===== src/rtl/nn_backprop_trainer_if.sv =====
// Handshake and parameter bus between the training engine and its user.
// The forward network reads the weight/bias fields directly.
interface nn_backprop_trainer_if;
  logic       start;
  logic [1:0] target, y, x1, x2;
  logic [1:0] f1, f2, f3, f4, f5;
  logic [1:0] w1, w2, w11, w12, w13, w21, w22, w23, w01, w02, w03;
  logic [3:0] b1, b2, b3, b4, b5, b6;
  logic       busy, done;

  modport master (
    output start, target, y, x1, x2, f1, f2, f3, f4, f5,
    input  w1, w2, w11, w12, w13, w21, w22, w23, w01, w02, w03,
    input  b1, b2, b3, b4, b5, b6, busy, done
  );

  modport slave (
    input  start, target, y, x1, x2, f1, f2, f3, f4, f5,
    output w1, w2, w11, w12, w13, w21, w22, w23, w01, w02, w03,
    output b1, b2, b3, b4, b5, b6, busy, done
  );
endinterface


===== src/rtl/nn_backprop_trainer.sv =====
// Sequential backprop engine for the 2-3-1 network: owns the parameter file and
// applies one signed, saturating update per cycle, walking output layer to input layer.
module nn_backprop_trainer #(
  parameter int unsigned LR_SHIFT = 1
) (
  input logic                 clk,
  input logic                 rst_n,
  nn_backprop_trainer_if.slave bus
);

  typedef enum logic [1:0] {StIdle, StUpdate, StFinish, StDone} state_e;

  // Weight slots: 0 w1, 1 w2, 2..4 w11..w13, 5..7 w21..w23, 8..10 w01..w03
  // Activation slots: 0 x1, 1 x2, 2..6 f1..f5
  state_e            state_q, state_d;
  logic [4:0]        idx_q, idx_d;
  logic              busy_q, busy_d, done_q, done_d;
  logic signed [2:0] e_q, e_d;
  logic [1:0]        w_q [11];
  logic [1:0]        w_d [11];
  logic [1:0]        ws_q [11];
  logic [1:0]        ws_d [11];
  logic [3:0]        b_q [6];
  logic [3:0]        b_d [6];
  logic [1:0]        a_q [7];
  logic [1:0]        a_d [7];

  logic              is_w, is_b;
  logic [3:0]        wsel;
  logic [2:0]        bsel;
  logic signed [2:0] d, sgn;
  logic signed [2:0] dh [3];
  logic signed [2:0] di [2];
  logic [1:0]        a;
  logic signed [5:0] d_ext, a_ext, prod, shr, wsum, bsum;
  logic [1:0]        wnew;
  logic [3:0]        bnew;

  // Deltas come from the snapshot so earlier updates in this step never leak in.
  always_comb begin
    sgn = e_q[2] ? -3'sd1 : 3'sd1;
    for (int k = 0; k < 3; k++) begin
      dh[k] = (ws_q[8+k] == 2'd0) ? 3'sd0 : sgn;
    end
    di[0] = ((ws_q[2] | ws_q[3] | ws_q[4]) == 2'd0) ? 3'sd0 : sgn;
    di[1] = ((ws_q[5] | ws_q[6] | ws_q[7]) == 2'd0) ? 3'sd0 : sgn;
  end

  always_comb begin
    is_w = 1'b0;
    is_b = 1'b0;
    wsel = 4'd0;
    bsel = 3'd0;
    d    = 3'sd0;
    a    = 2'd0;
    case (idx_q)
      5'd0:  begin is_w = 1'b1; wsel = 4'd8;  d = e_q;   a = a_q[4]; end
      5'd1:  begin is_w = 1'b1; wsel = 4'd9;  d = e_q;   a = a_q[5]; end
      5'd2:  begin is_w = 1'b1; wsel = 4'd10; d = e_q;   a = a_q[6]; end
      5'd3:  begin is_b = 1'b1; bsel = 3'd5;  d = e_q;               end
      5'd4:  begin is_w = 1'b1; wsel = 4'd2;  d = dh[0]; a = a_q[2]; end
      5'd5:  begin is_w = 1'b1; wsel = 4'd5;  d = dh[0]; a = a_q[3]; end
      5'd6:  begin is_b = 1'b1; bsel = 3'd2;  d = dh[0];             end
      5'd7:  begin is_w = 1'b1; wsel = 4'd3;  d = dh[1]; a = a_q[2]; end
      5'd8:  begin is_w = 1'b1; wsel = 4'd6;  d = dh[1]; a = a_q[3]; end
      5'd9:  begin is_b = 1'b1; bsel = 3'd3;  d = dh[1];             end
      5'd10: begin is_w = 1'b1; wsel = 4'd4;  d = dh[2]; a = a_q[2]; end
      5'd11: begin is_w = 1'b1; wsel = 4'd7;  d = dh[2]; a = a_q[3]; end
      5'd12: begin is_b = 1'b1; bsel = 3'd4;  d = dh[2];             end
      5'd13: begin is_w = 1'b1; wsel = 4'd0;  d = di[0]; a = a_q[0]; end
      5'd14: begin is_b = 1'b1; bsel = 3'd0;  d = di[0];             end
      5'd15: begin is_w = 1'b1; wsel = 4'd1;  d = di[1]; a = a_q[1]; end
      5'd16: begin is_b = 1'b1; bsel = 3'd1;  d = di[1];             end
      default: ;
    endcase
  end

  always_comb begin
    d_ext = {{3{d[2]}}, d};
    a_ext = {4'b0000, a};
    prod  = d_ext * a_ext;
    shr   = prod >>> LR_SHIFT;
    wsum  = shr + $signed({4'b0000, w_q[wsel]});
    bsum  = $signed({2'b00, b_q[bsel]}) + d_ext;
    if (wsum < 6'sd0)      wnew = 2'd0;
    else if (wsum > 6'sd3) wnew = 2'd3;
    else                   wnew = wsum[1:0];
    if (bsum < 6'sd0)       bnew = 4'd0;
    else if (bsum > 6'sd15) bnew = 4'd15;
    else                    bnew = bsum[3:0];
  end

  always_comb begin
    state_d = state_q;
    idx_d   = idx_q;
    busy_d  = busy_q;
    done_d  = done_q;
    e_d     = e_q;
    ws_d    = ws_q;
    a_d     = a_q;
    w_d     = w_q;
    b_d     = b_q;
    unique case (state_q)
      StIdle: begin
        done_d = 1'b0;
        if (bus.start) begin
          e_d     = $signed({1'b0, bus.target}) - $signed({1'b0, bus.y});
          ws_d    = w_q;
          a_d     = '{bus.x1, bus.x2, bus.f1, bus.f2, bus.f3, bus.f4, bus.f5};
          busy_d  = 1'b1;
          idx_d   = 5'd0;
          state_d = StUpdate;
        end
      end
      StUpdate: begin
        // Zero error skips straight to FINISH without touching any parameter.
        if (e_q == 3'sd0) begin
          state_d = StFinish;
        end else begin
          if (is_w) w_d[wsel] = wnew;
          if (is_b) b_d[bsel] = bnew;
          if (idx_q == 5'd16) state_d = StFinish;
          else                idx_d   = idx_q + 5'd1;
        end
      end
      StFinish: begin
        busy_d  = 1'b0;
        done_d  = 1'b1;
        state_d = StDone;
      end
      StDone: begin
        done_d  = 1'b0;
        state_d = StIdle;
      end
    endcase
  end

  always_ff @(posedge clk or negedge rst_n) begin
    if (!rst_n) begin
      state_q <= StIdle;
      idx_q   <= 5'd0;
      busy_q  <= 1'b0;
      done_q  <= 1'b0;
      e_q     <= 3'sd0;
      ws_q    <= '{default: 2'd1};
      a_q     <= '{default: 2'd0};
      w_q     <= '{default: 2'd1};
      b_q     <= '{default: 4'd0};
    end else begin
      state_q <= state_d;
      idx_q   <= idx_d;
      busy_q  <= busy_d;
      done_q  <= done_d;
      e_q     <= e_d;
      ws_q    <= ws_d;
      a_q     <= a_d;
      w_q     <= w_d;
      b_q     <= b_d;
    end
  end

  assign bus.w1   = w_q[0];
  assign bus.w2   = w_q[1];
  assign bus.w11  = w_q[2];
  assign bus.w12  = w_q[3];
  assign bus.w13  = w_q[4];
  assign bus.w21  = w_q[5];
  assign bus.w22  = w_q[6];
  assign bus.w23  = w_q[7];
  assign bus.w01  = w_q[8];
  assign bus.w02  = w_q[9];
  assign bus.w03  = w_q[10];
  assign bus.b1   = b_q[0];
  assign bus.b2   = b_q[1];
  assign bus.b3   = b_q[2];
  assign bus.b4   = b_q[3];
  assign bus.b5   = b_q[4];
  assign bus.b6   = b_q[5];
  assign bus.busy = busy_q;
  assign bus.done = done_q;

endmodule

===== src/flat_wrapper.sv =====
// flat-port wrapper written by rule: the top's interface ports become plain ports
module nn_backprop_trainer_flat 
#(
  parameter int unsigned LR_SHIFT = 1
)
  (clk, rst_n, bus_start, bus_target, bus_y, bus_x1, bus_x2, bus_f1, bus_f2, bus_f3, bus_f4, bus_f5, bus_w1, bus_w2, bus_w11, bus_w12, bus_w13, bus_w21, bus_w22, bus_w23, bus_w01, bus_w02, bus_w03, bus_b1, bus_b2, bus_b3, bus_b4, bus_b5, bus_b6, bus_busy, bus_done);
  nn_backprop_trainer_if bus_i ();
  input logic clk;
  input logic rst_n;
  input wire logic [$bits(bus_i.start)-1:0] bus_start;
  input wire logic [$bits(bus_i.target)-1:0] bus_target;
  input wire logic [$bits(bus_i.y)-1:0] bus_y;
  input wire logic [$bits(bus_i.x1)-1:0] bus_x1;
  input wire logic [$bits(bus_i.x2)-1:0] bus_x2;
  input wire logic [$bits(bus_i.f1)-1:0] bus_f1;
  input wire logic [$bits(bus_i.f2)-1:0] bus_f2;
  input wire logic [$bits(bus_i.f3)-1:0] bus_f3;
  input wire logic [$bits(bus_i.f4)-1:0] bus_f4;
  input wire logic [$bits(bus_i.f5)-1:0] bus_f5;
  output wire logic [$bits(bus_i.w1)-1:0] bus_w1;
  output wire logic [$bits(bus_i.w2)-1:0] bus_w2;
  output wire logic [$bits(bus_i.w11)-1:0] bus_w11;
  output wire logic [$bits(bus_i.w12)-1:0] bus_w12;
  output wire logic [$bits(bus_i.w13)-1:0] bus_w13;
  output wire logic [$bits(bus_i.w21)-1:0] bus_w21;
  output wire logic [$bits(bus_i.w22)-1:0] bus_w22;
  output wire logic [$bits(bus_i.w23)-1:0] bus_w23;
  output wire logic [$bits(bus_i.w01)-1:0] bus_w01;
  output wire logic [$bits(bus_i.w02)-1:0] bus_w02;
  output wire logic [$bits(bus_i.w03)-1:0] bus_w03;
  output wire logic [$bits(bus_i.b1)-1:0] bus_b1;
  output wire logic [$bits(bus_i.b2)-1:0] bus_b2;
  output wire logic [$bits(bus_i.b3)-1:0] bus_b3;
  output wire logic [$bits(bus_i.b4)-1:0] bus_b4;
  output wire logic [$bits(bus_i.b5)-1:0] bus_b5;
  output wire logic [$bits(bus_i.b6)-1:0] bus_b6;
  output wire logic [$bits(bus_i.busy)-1:0] bus_busy;
  output wire logic [$bits(bus_i.done)-1:0] bus_done;
  assign bus_i.start = bus_start;
  assign bus_i.target = bus_target;
  assign bus_i.y = bus_y;
  assign bus_i.x1 = bus_x1;
  assign bus_i.x2 = bus_x2;
  assign bus_i.f1 = bus_f1;
  assign bus_i.f2 = bus_f2;
  assign bus_i.f3 = bus_f3;
  assign bus_i.f4 = bus_f4;
  assign bus_i.f5 = bus_f5;
  assign bus_w1 = bus_i.w1;
  assign bus_w2 = bus_i.w2;
  assign bus_w11 = bus_i.w11;
  assign bus_w12 = bus_i.w12;
  assign bus_w13 = bus_i.w13;
  assign bus_w21 = bus_i.w21;
  assign bus_w22 = bus_i.w22;
  assign bus_w23 = bus_i.w23;
  assign bus_w01 = bus_i.w01;
  assign bus_w02 = bus_i.w02;
  assign bus_w03 = bus_i.w03;
  assign bus_b1 = bus_i.b1;
  assign bus_b2 = bus_i.b2;
  assign bus_b3 = bus_i.b3;
  assign bus_b4 = bus_i.b4;
  assign bus_b5 = bus_i.b5;
  assign bus_b6 = bus_i.b6;
  assign bus_busy = bus_i.busy;
  assign bus_done = bus_i.done;
  nn_backprop_trainer #(.LR_SHIFT(LR_SHIFT)) u_core (.clk(clk), .rst_n(rst_n), .bus(bus_i));
endmodule

===== config.mk =====
export PLATFORM = asap7
export DESIGN_NAME = nn_backprop_trainer_flat
export DESIGN_NICKNAME = d
export VERILOG_FILES = /design/src/rtl/nn_backprop_trainer_if.sv /design/src/rtl/nn_backprop_trainer.sv /design/src/flat_wrapper.sv
export SDC_FILE = /design/constraint.sdc
export NUM_CORES = 1
export LEC_CHECK = 0
export ABC_AREA = 1
export BUFFER_PORTS_ARGS = -buffer_cell BUFx2_ASAP7_75t_R
export CORE_MARGIN = 1
export CORE_UTILIZATION = 35
export CORNER = TC
export DETAILED_ROUTE_END_ITERATION = 16
export MAX_ROUTING_LAYER = M5
export PLACE_DENSITY_LB_ADDON = 0.05
export SLEW_MARGIN = 10
export SYNTH_ARGS = -nofsm -noshare
export SYNTH_HDL_FRONTEND = slang
export SYNTH_SLANG_ARGS = --single-unit

===== constraint.sdc =====
# times in ps, capacitances in fF
create_clock -name clk -period 560 [get_ports clk]
set_clock_uncertainty 5 [all_clocks]
set_input_delay 84 -clock clk [delete_from_list [all_inputs] [get_ports clk]]
set_output_delay 84 -clock clk [all_outputs]
set_load 1 [all_outputs]

# After elaboration in Yosys (flattened, before gate mapping)
# Cells that the tools add are included.
# W data, S select, Z words.
# totals
regBits,90
latch_bits,0
mem_bits_rw,0
romBits,0
inputBits,21
word_cells,150
mem_count,0
# classes
add_sub_neg,4
multipliers,1
div_mod_pow,0
n_lt_le_gt_ge,8
n_eq_ne,23
n_shift,0
n_mux,39
n_bitwise,7
n_reduce_logical,30
# ops
operator,count
$eq A5 B4 Y1 const B,8
$pmux W4 S10,1
$bwmux W24,1
$bwmux W22,1
$eq A5 B3 Y1 const B,4
$mux W4,5
$mux W3,6
$pmux W3 S6,1
$mux W2,8
$mux W5,3
$pmux W3 S5,1
$reduce_or A3 Y1,5
$pmux W2 S7,1
$add A5 B3 Y6,2
$bmux W4 S3,1
$demux W4 S3,1
$logic_not A2 Y1,6
$lt A6 B1 Y1 const B,2
$reduce_or A11 Y1,1
$eq A5 B2 Y1 const B,2
$pmux W5 S2,1
$bmux W2 S4,1
$demux W2 S4,1
$or A2 B2 Y2,4
other kinds (31),45

# Depth between registers and ports, before layout
# logic_depth
depth_word,11
ltp_mapped,21

# Worst setup path after synthesis
# No wires, ideal clock.
# synth_path
path_type,register to register
startpoint,register u_core.idx_q[3]
endpoint,register u_core.b_q (netlist bit u_core.bus.b4[0])
setup_ps,28.6
arrival_time_ps,489.3
path_slack_ps,37.1
stages_incl_launch_ff,14
n_path_buf,1
period_less_slack_ps,522.9
path_cell_list,DFFASRHQNx1 NAND2x2 NOR2x2 NAND2x1 NAND2x1 NOR2x1 BUFx3 OA21x2 AO32x1 FAx1 FAx1 NAND3x2 OAI21x1 AOI21x1
# synth_between
elab_chain_len,11
elab_cells_between_ends,43
classes_between,add/sub (1); order compare (4); eq/ne (16); mux (11); bitwise (1); reduce/logical (10)
# synth_rtl
item,line_no,text
"start, declared",nn_backprop_trainer.sv:16,"logic [4:0] idx_q, idx_d;"
"start signal, assigned",nn_backprop_trainer.sv:151,idx_q <= idx_d;
$eq A5 B5 Y1 (tied with other cells),nn_backprop_trainer.sv:56,case (idx_q)
$pmux W3 S5,nn_backprop_trainer.sv:56,
$not A3 Y4 (not written as such),"nn_backprop_trainer.sv:84, nn_backprop_trainer.sv:121",
$bmux W4 S3,nn_backprop_trainer.sv:84,"bsum = $signed({2'b00, b_q[bsel]}) + d_ext;"
$mux W4 (not written as such) (2 in a row),nn_backprop_trainer.sv:84,
$add A5 B3 Y6,nn_backprop_trainer.sv:84,
$gt A6 B5 Y1,nn_backprop_trainer.sv:89,else if (bsum > 6'sd15) bnew = 4'd15;
$mux W4,nn_backprop_trainer.sv:89,
$mux W4,nn_backprop_trainer.sv:88,if (bsum < 6'sd0) bnew = 4'd0;
$bwmux W24,nn_backprop_trainer.sv:121,if (is_b) b_d[bsel] = bnew;
"end signal, assigned",nn_backprop_trainer.sv:148,b_q <= '{default: 4'd0};
"end signal, assigned",nn_backprop_trainer.sv:158,b_q <= b_d;
"end, declared",nn_backprop_trainer.sv:23,logic [3:0] b_q [6];
# Parallel ways exist; a longest one is shown, timed or not. The select of a mux whose other input is x is not followed.
# A chain may end at the register's enable or synchronous reset.

# Worst setup path in the final report
# layout_path
startpoint,register u_core.idx_q[0]
endpoint,register u_core.w_q (netlist bit u_core.bus.w11[1])
# layout_between
elab_chain_len,11
elab_cells_between_ends,47
classes_between,add/sub (1); mul (1); order compare (4); eq/ne (16); mux (12); bitwise (1); reduce/logical (12)
# layout_rtl
item,line_no,text
"parallel branches: the longest is 11 deep, another holds $mul A3 B3 Y6",-,
"end signal, assigned",nn_backprop_trainer.sv:157,w_q <= w_d;
"end, declared",nn_backprop_trainer.sv:19,logic [1:0] w_q [11];
# Parallel ways; which one is timed is not known. The select of a mux whose other input is x is not followed.

==> metrics.txt <==
largest net degree at the start of global routing 50; power share of the sequential group 0.266; # setup viols final 0; height of the die 17.9 um; Cells after Synth roughly 680; Initial Util 0.356; RePlAce Congestion about 0.61; register area share after synthesis 0.387; M3 routed WL around 1000 um; post-place setup slack ~15 ps; antenna viol nets, final 0; Sw Share 0.509; Comb pwr share 0.621; max-slew violation count 0; CP Launch Type flop; CTS Sinks 90; most frequent cell after synthesis NOR2x1; GR Util M4 0.0163; Post-Syn Area between 80 and 90 um^2; worst slew pin tran between 200 and 250 ps; Detailed Place HPWL 1610 um; clock share of power 0.114; area delta synth->final 16.7%; static leakage 73.9 nW; Seq cells post-synth 90; Reg2Reg Capture Point u_core.bus.w11[1]; nets@finish approximately 880; M4 routed WL 82 um; synth top area cells DFFASRHQNx1, NOR2x1, AOI21x1, AO21x1, INVx1; Hold Buf Count CTS 0; Boundary Pins 69; pwr dens ~10000 nW/um^2; # diodes 0; first-pass GRT wire length 3150 um; Via density about 6.3; Worst Path Max Fanout 11; Port Buffers 68; Post-synth top flop DFFASRHQNx1; H-tree Lvls 3; list of most frequent post-synthesis cells NOR2x1, INVx1, DFFASRHQNx1, AOI21x1, AO21x1; Syn. warnings 1; M3 Use GR 0.165; CTS buffer count 9; ys async rst share 1.00; routed wire length 2020 um; CP Class flop to flop; fin worst setup slack between 20 and 30 ps; Vias 6090; initial detailed-routing violation count 120; Worst R2R Start u_core.idx_q[0]; WL/cell around 2.1 um; synth unique cells 36; CTS root buf BUFx4; layout cell share with drive strength beyond 1 0.204; CP Capture Type flop; DIE AREA 320 um^2; worst vdd ir around 3600 uV; area leader, netlist DFFASRHQNx1; die width around 18 um; normalized max-slew margin 0.365; hold-critical path endpoint u_core.a_q[2]; DRT M2 WL between 800 and 900 um; Final Hold Fails 0; max-cap viol count 0; Max Clk Rate approximately 1900 MHz; TNS Setup 0 ps; worst-path cell with the longest stage delay DFFASRHQNx1; status completed; clock period minus worst slack between 500 and 600 ps; busiest grt layer M2; DRC Markers 0; Pint just over 0.5 mW; r2r worst-path depth 17; Fill cells between 1000 and 1500; grt ovf 0; HP Class primary input to flop; number of global-route vias before repair between 5000 and 6000; syn_area_per_cell 0.131 um^2; Std-Cell Rows just under 60; switching pwr 0.531 mW; Global Route Usage Sum 0.101; slowest stage delay, CP between 50 and 60 ps; RSZ-0062 raised after global routing false; part of the cycle the worst path needs 0.953; 1st-pass router iterations 4; Pwr Total ~1.0 mW; worst-path cell chain BUFx3, NAND3x1, NOR2x1, INVx1, AND3x1, BUFx3, OA21x2, AO32x1, NAND2x1, AND3x1, FAx1, INVx1, AO21x1, NAND2x1, AND2x2, NOR2x2, AOI21x1; Worst R2R Setup Slack around 26 ps; M2 Use GR 0.179; CTS tree built; share of the synthesized area in the top cell type 0.387; Clk Latency, worst-skew pair 69 ps; worst endpoint required time 603 ps; Core ar. between 200 and 250 um^2; Max clock buf depth 2; Hold Crit Depth 2; startpoint of the worst hold path bus_f4[0]; critical path arrival just under 600 ps; CTS clk-pin slew, worst paths 31 ps
==> cell families after synthesis <==
group / after synthesis / share of synthesized area
AO/OA/AOI/OAI: 179 / 0.214
adder cells (fa/ha/maj): 5 / 0.0107
flip-flops: 90 / 0.387
other: 1 / 0.000496
buffers and inverters: 129 / 0.0808
AND/OR/NAND/NOR: 267 / 0.298
XOR/XNOR: 5 / 0.00925
==> registers in the layout, indices dropped and copies added, names as in the netlist <==
signal and cells:
u_core.bus.w2 2, u_core.bus.w22 2, u_core.bus.w13 2, u_core.bus.b2 4, u_core.state_q 2, u_core.bus.w23 2
u_core.idx_q 5, u_core.bus.w03 2, u_core.bus.busy 1, u_core.a_q 14, u_core.bus.w01 2, u_core.bus.w11 2
u_core.bus.b6 4, u_core.e_q 3, u_core.bus.done 1, u_core.bus.b4 4, u_core.bus.w1 2, u_core.bus.b3 4
u_core.bus.b5 4, u_core.bus.w12 2, u_core.bus.b1 4, u_core.bus.w02 2, u_core.bus.w21 2, u_core.ws_q 18
==> per-layer routing <==
layer  share of wire  vias up
M1                 -     2388
M2              0.42     3457
M3              0.52      194
M4             0.041       51
M5             0.025        0
M6                 0        0
M7                 0        -
==> critical path: cells and delay by family (launching register included) <==
family | cells | cell delay, ps
simple gates | 8 | 213
flops | 1 | 60
compound gates | 4 | 98
buf+inv | 4 | 103
fa+ha+maj | 1 | 23
==> how the worst max path moves through the flow <==
stage                                from                end  slack [ps]
final                     u_core.idx_q[0]  u_core.bus.w11[1]          26
after global placement    u_core.idx_q[3]   u_core.bus.b1[0]          16
after CTS                 u_core.idx_q[3]   u_core.bus.b4[2]          14
after floorplan           u_core.idx_q[3]   u_core.bus.b4[0]          37
after global routing      u_core.idx_q[2]  u_core.bus.w11[1]           5
after detailed placement  u_core.idx_q[3]   u_core.bus.b2[0]          15
==> cell usage in the layout, fill, tap and decap left out, drive strengths merged <==
master / count
NOR2: 156
INV: 113
BUF: 107
DFFASRHQN: 90
TIEHI: 90
AOI21: 66
AO21: 65
NAND2: 55
OAI21: 24
NAND3: 16
AND3: 15
OA21: 15
AND2: 12
NOR3: 8
XOR2: 5
FA: 4
OA211: 3
AOI22: 2
OR3: 2
AO32: 2
MAJ: 1
OA22: 1
OR2: 1
AOI211: 1
OR4: 1
AND4: 1
CKINVDC: 1
==> area by class of cell <==
cell class	instances	area, um^2	share of cell area
multi-input cells	456	46.9	0.456
flip-flops and latches	90	34.1	0.331
repair buffers	96	7.71	0.0749
inverters	109	4.93	0.0479
tie cells	90	3.94	0.0382
well taps	116	3.38	0.0329
clock buffers	11	1.20	0.0116
clock inverters	5	0.758	0.00736
==> per-stage QoR <==
step           hold slack, ps  utilization  instance area, um^2  cells
3_3_place_gp             63.6        0.403                 99.9    946
4_1_cts                  22.6        0.411                  102    962
3_5_place_dp             63.8        0.403                 99.9    946
5_1_grt                  20.6        0.416                  103    973
2_1_floorplan            52.3            -                 92.1    765
6_report                 26.7        0.416                  103    973
==> power groups by stage <==
stage	clock network, mW	registers, mW	logic, mW
final	0.119	0.277	0.647
after global routing	0.128	0.282	0.683
after CTS	0.123	0.280	0.638
after detailed placement	0	0.285	0.636
after global placement	0	0.285	0.632
after floorplan	0	0.275	0.569
==> repair_timing <==
item / 4_1_cts / 5_1_grt
setup buffers: 0 / 11
gates resized for setup: 0 / 0
setup endpoints to repair: 0 / 40
Power figures use the tool's default switching activity.
